### src/rtl/multicycle_adder_pkg.sv
// Shared definitions for the chunk-serial adder: FSM state encoding and default sizes.
// Latency: n/a (declarations only).
// Backpressure: n/a.
package multicycle_adder_pkg;

    localparam int DEF_WIDTH = 32;
    localparam int DEF_CHUNK = 8;

    typedef enum logic [1:0] {
        ST_IDLE = 2'b00,
        ST_BUSY = 2'b01,
        ST_DONE = 2'b10
    } state_t;

    // Width of the chunk index counter; never narrower than one bit.
    function automatic int idx_width(input int nchunk);
        return (nchunk > 1) ? $clog2(nchunk) : 1;
    endfunction

endpackage

### src/rtl/multicycle_adder_chunk.sv
// CHUNK-bit ripple-carry adder slice, reused once per clock by the multicycle adder.
// Latency: purely combinational.
// Backpressure: none; the caller sequences chunks through it.
module adder_chunk #(
    parameter int CHUNK = 8
) (
    input  logic [CHUNK-1:0] a,
    input  logic [CHUNK-1:0] b,
    input  logic             cin,
    output logic [CHUNK-1:0] sum,
    output logic             cout,
    output logic             c_msb
);

    logic [CHUNK:0] c;

    // Ripple the carry bit by bit; c[i] is the carry into bit i.
    always_comb begin
        c    = '0;
        sum  = '0;
        c[0] = cin;
        for (int i = 0; i < CHUNK; i++) begin
            sum[i]   = a[i] ^ b[i] ^ c[i];
            c[i + 1] = (a[i] & b[i]) | (c[i] & (a[i] ^ b[i]));
        end
        cout  = c[CHUNK];
        c_msb = c[CHUNK - 1];
    end

endmodule

### src/rtl/multicycle_adder.sv
// Add/subtract of two WIDTH-bit operands, CHUNK bits per clock through one shared slice.
// Latency: done pulses NCHUNK edges after the edge that accepts start.
// Backpressure: start is only accepted in IDLE or DONE; requests while BUSY are dropped.
module multicycle_adder
    import multicycle_adder_pkg::*;
#(
    parameter int WIDTH = DEF_WIDTH,
    parameter int CHUNK = DEF_CHUNK
) (
    input  logic             clk,
    input  logic             clr,
    input  logic             start,
    input  logic             sub,
    input  logic [WIDTH-1:0] a,
    input  logic [WIDTH-1:0] b,
    input  logic             cin,
    output logic             busy,
    output logic             done,
    output logic [WIDTH-1:0] sum,
    output logic             cout,
    output logic             ovf
);

    localparam int NCHUNK = WIDTH / CHUNK;
    localparam int KW     = idx_width(NCHUNK);

    if ((WIDTH % CHUNK) != 0) begin : g_bad_chunk
        $error("multicycle_adder: WIDTH must be a multiple of CHUNK");
    end

    state_t           state_q, state_d;
    logic [KW-1:0]    k_q, k_d;
    logic [WIDTH-1:0] a_q, a_d;
    logic [WIDTH-1:0] b_q, b_d;
    logic             carry_q, carry_d;
    logic [WIDTH-1:0] sum_q, sum_d;
    logic             cout_q, cout_d;
    logic             ovf_q, ovf_d;

    logic [CHUNK-1:0] a_chk;
    logic [CHUNK-1:0] b_chk;
    logic [CHUNK-1:0] s_chk;
    logic             chk_cout;
    logic             chk_cmsb;
    logic             accept;
    logic             last_chunk;

    assign accept     = start && ((state_q == ST_IDLE) || (state_q == ST_DONE));
    assign last_chunk = (k_q == KW'(NCHUNK - 1));

    // Select the operand chunk addressed by the index counter.
    always_comb begin
        a_chk = '0;
        b_chk = '0;
        for (int i = 0; i < NCHUNK; i++) begin
            if (k_q == KW'(i)) begin
                a_chk = a_q[i*CHUNK +: CHUNK];
                b_chk = b_q[i*CHUNK +: CHUNK];
            end
        end
    end

    adder_chunk #(
        .CHUNK (CHUNK)
    ) u_chunk (
        .a     (a_chk),
        .b     (b_chk),
        .cin   (carry_q),
        .sum   (s_chk),
        .cout  (chk_cout),
        .c_msb (chk_cmsb)
    );

    // State and datapath registers; clr wins over everything and drops any in-flight op.
    always_ff @(posedge clk) begin
        if (clr) begin
            state_q <= ST_IDLE;
            k_q     <= '0;
            a_q     <= '0;
            b_q     <= '0;
            carry_q <= 1'b0;
            sum_q   <= '0;
            cout_q  <= 1'b0;
            ovf_q   <= 1'b0;
        end else begin
            state_q <= state_d;
            k_q     <= k_d;
            a_q     <= a_d;
            b_q     <= b_d;
            carry_q <= carry_d;
            sum_q   <= sum_d;
            cout_q  <= cout_d;
            ovf_q   <= ovf_d;
        end
    end

    // Next-state logic: IDLE -> BUSY on start, BUSY -> DONE after the last chunk,
    // DONE -> BUSY again if start is already waiting, otherwise back to IDLE.
    always_comb begin
        state_d = state_q;
        case (state_q)
            ST_IDLE: if (start)      state_d = ST_BUSY;
            ST_BUSY: if (last_chunk) state_d = ST_DONE;
            ST_DONE: state_d = start ? ST_BUSY : ST_IDLE;
            default: state_d = ST_IDLE;
        endcase
    end

    // Datapath: capture operands on accept (subtract folds into ~b and an inverted
    // carry-in), then write one result chunk per BUSY cycle. Unwritten chunks of sum
    // keep their previous value; cout/ovf only change on the final chunk.
    always_comb begin
        k_d     = k_q;
        a_d     = a_q;
        b_d     = b_q;
        carry_d = carry_q;
        sum_d   = sum_q;
        cout_d  = cout_q;
        ovf_d   = ovf_q;
        if (accept) begin
            a_d     = a;
            b_d     = sub ? ~b : b;
            carry_d = cin ^ sub;
            k_d     = '0;
        end else if (state_q == ST_BUSY) begin
            for (int i = 0; i < NCHUNK; i++) begin
                if (k_q == KW'(i)) begin
                    sum_d[i*CHUNK +: CHUNK] = s_chk;
                end
            end
            carry_d = chk_cout;
            k_d     = last_chunk ? '0 : k_q + KW'(1);
            if (last_chunk) begin
                cout_d = chk_cout;
                ovf_d  = chk_cmsb ^ chk_cout;
            end
        end
    end

    // Status outputs decode directly from the state register.
    always_comb begin
        busy = (state_q == ST_BUSY);
        done = (state_q == ST_DONE);
    end

    assign sum  = sum_q;
    assign cout = cout_q;
    assign ovf  = ovf_q;

endmodule
### config.mk
export PLATFORM = asap7
export DESIGN_NAME = multicycle_adder
export DESIGN_NICKNAME = d
export VERILOG_FILES = /design/src/rtl/multicycle_adder_pkg.sv /design/src/rtl/multicycle_adder_chunk.sv /design/src/rtl/multicycle_adder.sv
export SDC_FILE = /design/constraint.sdc
export NUM_CORES = 1
export LEC_CHECK = 0
export BUFFER_PORTS_ARGS = -buffer_cell BUFx2_ASAP7_75t_R
export CORE_MARGIN = 2
export CORE_UTILIZATION = 57
export CORNER = BC
export DETAILED_ROUTE_END_ITERATION = 8
export PLACE_DENSITY = 0.88
export SLEW_MARGIN = 15
export SYNTH_ARGS = -nofsm -noshare
export SYNTH_HDL_FRONTEND = slang
export SYNTH_HIERARCHICAL = 1
export SYNTH_MINIMUM_KEEP_SIZE = 0
export SYNTH_SLANG_ARGS = --single-unit
export TNS_END_PERCENT = 30
### constraint.sdc
# times in ps, capacitances in fF
create_clock -name clk -period 560 [get_ports clk]
set_input_delay 168 -clock clk [delete_from_list [all_inputs] [get_ports clk]]
set_output_delay 168 -clock clk [all_outputs]
set_load 5 [all_outputs]
* Word level (Yosys, flattened, before mapping)
Index checks and enable logic that the tools add are counted.
** Operators by class
- Add/subtract/negate cells :: 1
- Multiply operators :: 0
- Div/mod/pow operators :: 0
- $lt $le $gt $ge :: 0
- Equal/unequal tests :: 7
- Shift operators :: 0
- Muxes and demuxes :: 16
- Bitwise operators :: 44
- Reduce and logical (&&, ||, !) cells :: 11
** Operators by type and width (count)
- $mux 8 :: 8
- $mux 32 :: 1
- $not 32->32 :: 1
- $xor 1x1->1 :: 18
- $and 1x1->1 :: 16
- $reduce_and 3->1 :: 4
- $or 1x1->1 :: 8
- $eq 2x2->1 const B :: 3
- $mux 2 :: 3
- $pmux 2 s3 :: 1
- $eq 2x1->1 const B :: 2
- $logic_not 2->1 :: 2
- $mux 1 :: 3
- $add 2x1->2 const B :: 1
- $ne 2x1->1 const B :: 1
- $ne 2x2->1 const B :: 1
- $reduce_and 2->1 :: 1
- $reduce_bool 2->1 :: 1
- $reduce_or 2->1 :: 1
- $logic_and 1x1->1 :: 1
- $logic_or 1x1->1 :: 1
- $not 1->1 :: 1
** Word-level totals
- Bits in registers :: 103
- Latch bits :: 0
- Memory bits (writable) :: 0
- ROM bits :: 0
- Input bits :: 69
- Word-level logic and storage cells :: 90
- Memories :: 0

* Depth between registers and ports, before layout
- Depth after elaboration :: 24
- Mapped depth :: 24
- Depth with buffers taken out :: 22

* Cells and area by module
Netlist, hierarchy kept.
** By module, submodules not included
- multicycle_adder :: instances 1, cells each 544, area an instance 72.054 µm², seq. area each 30.035 µm²
- adder_chunk :: instances 1, cells each 24, area an instance 2.799 µm², seq. area each 0.000 µm²

* Worst setup path before layout
Ideal clock, no wire load.
- Kind :: register -> register
- Start point :: register k_q[0]
- End point :: register carry_q
- Arrival time :: 438.5 ps
- Path slack :: 111.4 ps
- Cell stages (with the launch flop) :: 25
- Path buffers :: 3
- Clock period less this slack :: 448.6 ps
- Path through :: DFFHQNx1 -> BUFx6f -> BUFx2 -> BUFx2 -> OA211x2 -> AO21x1 -> FAx1 -> INVx3 -> FAx1 -> INVx3 -> FAx1 -> INVx3 -> FAx1 -> INVx3 -> FAx1 -> INVx3 -> FAx1 -> INVx3 -> FAx1 -> INVx3 -> FAx1 -> INVx3 -> OR3x1 -> AO21x1 -> OA211x2
** On the way
- Cells in the longest elaborated chain, start to end :: 24
- Elaborated cells between the ends (all ways) :: 46
- Classes of those cells :: eq/ne: 3; mux: 10; bitwise: 32; reduce/logical: 1
** Ends and longest elaborated chain
- start: declaration :: line multicycle_adder.sv:32 : logic [KW-1:0] k_q, k_d;
- start signal: assignment :: line multicycle_adder.sv:87 : k_q <= k_d;
- $logic_not 2->1 :: line multicycle_adder.sv:56 : if (k_q == KW'(i)) begin
- $mux 8 (3 in a row) :: line multicycle_adder.sv:56
- $mux 8 (*) :: line multicycle_adder.sv:56
- net a_chk[0] :: line multicycle_adder.sv:40 : logic [CHUNK-1:0] a_chk;
- $xor 1x1->1 :: line multicycle_adder_chunk.sv:24 : c[i + 1] = (a[i] & b[i]) | (c[i] & (a[i] ^ b[i]));
- $and 1x1->1 :: line multicycle_adder_chunk.sv:24
- $or 1x1->1 (*) :: line multicycle_adder_chunk.sv:24
- $and 1x1->1 (*) :: line multicycle_adder_chunk.sv:24
- [... 9 more ...]
- $and 1x1->1 (*) :: line multicycle_adder_chunk.sv:24
- $or 1x1->1 (*) :: line multicycle_adder_chunk.sv:24
- net chk_cmsb :: line multicycle_adder.sv:44 : logic chk_cmsb;
- $and 1x1->1 (*) :: line multicycle_adder_chunk.sv:24
- $or 1x1->1 (*) :: line multicycle_adder_chunk.sv:24
- net chk_cout :: line multicycle_adder.sv:43 : logic chk_cout;
- $mux 1 (*) :: line multicycle_adder.sv:125 : end else if (state_q == ST_BUSY) begin
- $mux 1 (*) :: line multicycle_adder.sv:120 : if (accept) begin
- end signal: assignment :: line multicycle_adder.sv:90 : carry_q <= carry_d;
- end: declaration :: line multicycle_adder.sv:35 : logic carry_q, carry_d;
Mark *: on every way through the listed nets, which the timed path passes. The rest lies on a longest branch. The select of a mux whose other input is x is not followed.
A chain may end at the register's enable or synchronous reset.

* Final worst setup path
- Start point :: register k_q[1]
- End point :: register carry_q
** On the way
- Cells in the longest elaborated chain, start to end :: 24
- Elaborated cells between the ends (all ways) :: 46
- Classes of those cells :: eq/ne: 3; mux: 10; bitwise: 32; reduce/logical: 1
** Ends and longest elaborated chain
- $logic_not 2->1 :: line multicycle_adder.sv:56
- $mux 8 (3 in a row) :: line multicycle_adder.sv:56
- $mux 8 (*) :: line multicycle_adder.sv:56
- net b_chk[0] :: line multicycle_adder.sv:41 : logic [CHUNK-1:0] b_chk;
- $xor 1x1->1 :: line multicycle_adder_chunk.sv:24
- $and 1x1->1 :: line multicycle_adder_chunk.sv:24
- $or 1x1->1 (*) :: line multicycle_adder_chunk.sv:24
- $and 1x1->1 (*) :: line multicycle_adder_chunk.sv:24
- [... 9 more ...]
- $and 1x1->1 (*) :: line multicycle_adder_chunk.sv:24
- $or 1x1->1 (*) :: line multicycle_adder_chunk.sv:24
- net chk_cmsb :: line multicycle_adder.sv:44
- $and 1x1->1 (*) :: line multicycle_adder_chunk.sv:24
- $or 1x1->1 (*) :: line multicycle_adder_chunk.sv:24
- net chk_cout :: line multicycle_adder.sv:43
- $mux 1 (*) :: line multicycle_adder.sv:125
- $mux 1 (*) :: line multicycle_adder.sv:120
Marked as above.

==> metrics.txt <==
# TYPE chip_impl_metric gauge
chip_impl_metric{name="synthesis.instances",unit=""} 568
chip_impl_metric{name="synth_top_cell_area_share",unit="%"} 40.1
chip_impl_metric{name="insertion_delay",unit="ps"} 50
chip_impl_metric{name="synth_simple_gate_area_share",unit="%"} 16.6
chip_impl_metric{name="finish.utilization",unit="%"} 66.0
chip_impl_metric{name="die_width",unit="µm"} 15.5
chip_impl_metric{name="cts.hold.buffers_added",unit=""} 0
chip_impl_metric{name="seqPwrFrac",unit="%"} 48.7
chip_impl_metric{name="worst-slew-pin-transition",unit="ps"} 211
chip_impl_metric{name="power_frac_clock",unit="%"} 28.1
chip_impl_metric{name="p_switching",unit="µW"} 184
chip_impl_metric{name="synth_compound_area_share",unit="%"} 22.8
chip_impl_metric{name="syn_nets",unit=""} 645
chip_impl_info{name="synthTopCellsByArea",value="DFFHQNx1_ASAP7_75t_R 40%, OA211x2_ASAP7_75t_R 18%, NAND2x1_ASAP7_75t_R 13%, XOR2x2_ASAP7_75t_R 3.9%, BUFx2_ASAP7_75t_R 3.8%"} 1
chip_impl_metric{name="cap_viol_max_count",unit=""} 0
chip_impl_metric{name="largest_net_degree_at_the_start_of_global_routing",unit=""} 102
chip_impl_metric{name="cellLeakagePower",unit="µW"} 0.0548
chip_impl_metric{name="cp_max_fo",unit=""} 21
chip_impl_metric{name="design.core.area",unit="µm²"} 126
chip_impl_info{name="run_status",value="finished clean"} 1
chip_impl_info{name="root_buffer",value="BUFx4_ASAP7_75t_R"} 1
chip_impl_metric{name="hold_depth",unit=""} 2
chip_impl_metric{name="floorplan.rows",unit=""} 41
chip_impl_metric{name="synth-seq-cells",unit=""} 103
chip_impl_metric{name="sequential_cell_area_fraction_in_the_yosys_report",unit="%"} 40.1
chip_impl_metric{name="die_y",unit="µm"} 15.5
chip_impl_metric{name="dp_hpwl",unit="mm"} 1.11
chip_impl_metric{name="timing.final.setup_violations",unit=""} 0
chip_impl_metric{name="p_comb_share",unit="%"} 23.2
chip_impl_metric{name="synth.distinct_cells",unit=""} 23
chip_impl_metric{name="post_synth_xor_area_fraction",unit="%"} 7.50
chip_impl_info{name="setup.worst_path.end_class",value="flip-flop"} 1
chip_impl_metric{name="placed_area",unit="µm²"} 81.2
chip_impl_metric{name="drt_iter0_drc",unit=""} 184
chip_impl_metric{name="crit_required",unit="ps"} 608
chip_impl_metric{name="cts-buffers-inserted",unit=""} 9
chip_impl_metric{name="area_of_the_multi_input_gates",unit="µm²"} 36.8
chip_impl_metric{name="grt-ovfl-total",unit=""} 0
chip_impl_metric{name="cts_max_path_buffers",unit=""} 2
chip_impl_metric{name="post-route-cell-area",unit="µm²"} 83.3
chip_impl_info{name="synth.largest_area_cell",value="DFFHQNx1_ASAP7_75t_R"} 1
chip_impl_metric{name="post-route-period-util",unit="%"} 86.9
chip_impl_metric{name="finalMaxSlewViolations",unit=""} 0
chip_impl_metric{name="vdd_drop_max",unit="µV"} 2660
chip_impl_metric{name="hold_viol_final",unit=""} 0
chip_impl_metric{name="power-per-cell-area",unit="nW/µm²"} 7810
chip_impl_info{name="worstSetupPathType",value="flip-flop to flip-flop"} 1
chip_impl_metric{name="power_switching_share",unit="%"} 28.4
chip_impl_info{name="setup.worst_path.start_class",value="flip-flop"} 1
chip_impl_metric{name="netlist_area",unit="µm²"} 74.9
chip_impl_metric{name="worst_r2r_path_depth",unit=""} 23
chip_impl_metric{name="arrival",unit="ps"} 534
chip_impl_metric{name="vias_post_dr",unit=""} 5022
chip_impl_metric{name="die_area",unit="µm²"} 239
chip_impl_metric{name="timing.final.crit_period",unit="ps"} 486
chip_impl_metric{name="synth.yosys.warnings",unit=""} 33
chip_impl_info{name="synth_comb_area_leader",value="compound AO/OA/AOI/OAI gates"} 1
chip_impl_metric{name="layout.area.seq",unit="µm²"} 30.0
chip_impl_metric{name="finClkSkew",unit="ps"} 4.13
chip_impl_metric{name="detail_route.vias_per_cell",unit=""} 6.93
chip_impl_metric{name="grt_usage",unit="%"} 7.36
chip_impl_metric{name="fin_total_pwr",unit="µW"} 650
chip_impl_metric{name="max_freq",unit="MHz"} 2060
chip_impl_metric{name="synthAdderAreaFrac",unit="%"} 2.18
chip_impl_metric{name="cts-htree-levels",unit=""} 3
chip_impl_metric{name="postSynthAreaPerCell",unit="µm²"} 0.132
chip_impl_metric{name="cellInternalPower",unit="µW"} 466
chip_impl_metric{name="drc",unit=""} 0
chip_impl_metric{name="areaGrowthSynthToFinish",unit="%"} 11.3
chip_impl_metric{name="num-nets-final",unit=""} 716
chip_impl_metric{name="diodes",unit=""} 0
chip_impl_metric{name="gp_congestion",unit=""} 0.566
chip_impl_metric{name="layout.cells.non_filler",unit=""} 725
chip_impl_metric{name="tns",unit="ps"} 0
chip_impl_metric{name="finalWirelength",unit="mm"} 1.46
chip_impl_metric{name="io_buffer_count",unit=""} 104
chip_impl_metric{name="number_of_top_level_design_ports",unit=""} 105
chip_impl_metric{name="clock_sinks",unit=""} 103
chip_impl_info{name="mostFrequentLayoutCell",value="OA211x2_ASAP7_75t_R"} 1
chip_impl_metric{name="grt_pass1_wl",unit="mm"} 2.30
chip_impl_metric{name="number_of_placed_instances_taps_included",unit=""} 710
chip_impl_metric{name="worst_slew_margin_rel",unit="%"} 34.0
chip_impl_metric{name="drt_first_pass_iters",unit=""} 4
chip_impl_metric{name="avgRoutedWirePerCell",unit="µm"} 2.01
chip_impl_metric{name="post-cts-setup-buffers",unit=""} 0
chip_impl_metric{name="post_route_cells_drive_above_1_share",unit="%"} 48.8
chip_impl_info{name="cts_tree",value="done"} 1
chip_impl_info{name="setup_repair_after_global_routing_missed_its_margin",value="no"} 1
chip_impl_metric{name="cts.reportedPaths.clkPinSlew",unit="ps"} 23
chip_impl_metric{name="initial_utilization",unit="%"} 59.3
chip_impl_metric{name="first_global_vias",unit=""} 4656
chip_impl_info{name="holdCritPathClass",value="flip-flop to flip-flop"} 1
chip_impl_metric{name="nFillCells",unit=""} 609
chip_impl_info{name="most-common-layout-cells",value="115 x OA211x2_ASAP7_75t_R, 106 x NAND2x1_ASAP7_75t_R, 104 x BUFx2_ASAP7_75t_R"} 1
chip_impl_metric{name="cts.repair.resized",unit=""} 0
chip_impl_metric{name="postRouteAntennaNets",unit=""} 0
power groups by stage:
stage / registers, µW / clock network (µW) / logic [µW]
after CTS: 317 / 183 / 151
after detailed placement: 328 / 0 / 150
after floorplan: 323 / 0 / 129
after global routing: 318 / 191 / 158
final: 317 / 183 / 151
after global placement: 328 / 0 / 148
cell type report:
class | instances | share of cell area [%]
clock inverters | 3 | 0.298
clock buffers | 12 | 2.19
inverters | 80 | 4.81
repair buffers | 108 | 9.59
flip-flops and latches | 103 | 36.1
multi-input cells | 337 | 44.2
well taps | 82 | 2.87
final timing paths:
path | from | endpoint | slack (ps)
setup / recovery | k_q[1] | carry_q | 74
setup reg to reg | k_q[1] | carry_q | 74
hold reg to reg | b_q[3] | b_q[3] | 52
hold / removal | b_q[3] | b_q[3] | 52
per-layer routing:
| metal | vias up | wire (µm) | track usage [%] |
|---|---|---|---|
| M7 | - | 0 | 0 |
| M6 | 0 | 0 | 0 |
| M5 | 0 | 111 | 4.25 |
| M4 | 75 | 148 | 2.62 |
| M3 | 307 | 644 | 13.0 |
| M2 | 2656 | 554 | 16.6 |
| M1 | 1984 | - | - |
flip-flops by register name (all words and copies together), names as in the netlist:
name / count
k_q: 2
ovf: 1
b_q: 32
carry_q: 1
cout: 1
state_q: 2
sum: 32
a_q: 32
kinds of logic after synthesis:
kind of cell    Yosys count
compound gates          153
buf+inv                 128
flops                   103
simple gates            141
xor+xnor                 35
fa+ha+maj                 8
stage by stage:
step                setup WS, ps  hold WS, ps
finish                      73.6         52.0
global route                53.5         53.2
CTS                         77.6         52.0
detailed placement          73.9         51.3
global placement            84.0         51.2
floorplan                    111         50.1
critical path, cell delays in order (launching register included):
cell and delay (ps):
DFFHQNx1_ASAP7_75t_R 39, BUFx3_ASAP7_75t_R 25, INVx1_ASAP7_75t_R 38, OA211x2_ASAP7_75t_R 44, AO21x1_ASAP7_75t_R 21, FAx1_ASAP7_75t_R 25
INVx3_ASAP7_75t_R 8, FAx1_ASAP7_75t_R 22, INVx3_ASAP7_75t_R 8, FAx1_ASAP7_75t_R 22, INVx3_ASAP7_75t_R 8, FAx1_ASAP7_75t_R 23
INVx3_ASAP7_75t_R 8, FAx1_ASAP7_75t_R 22, INVx3_ASAP7_75t_R 8, FAx1_ASAP7_75t_R 22, INVx3_ASAP7_75t_R 8, FAx1_ASAP7_75t_R 22
INVx3_ASAP7_75t_R 11, FAx1_ASAP7_75t_R 24, INVx3_ASAP7_75t_R 10, OR3x1_ASAP7_75t_R 20, AO21x1_ASAP7_75t_R 15, OA211x2_ASAP7_75t_R 25
synthesized netlist by cell type, drive strengths merged:
cell type	count
OA211	115
NAND2	107
DFFHQN	103
INV	80
BUF	48
AO21	26
XOR2	18
XNOR2	17
OR2	16
NOR2	9
FA	8
OAI21	8
OR4	4
AND2	3
OA21	2
AND3	1
AO221	1
AOI21	1
OR3	1
Power figures use the tool's default switching activity.
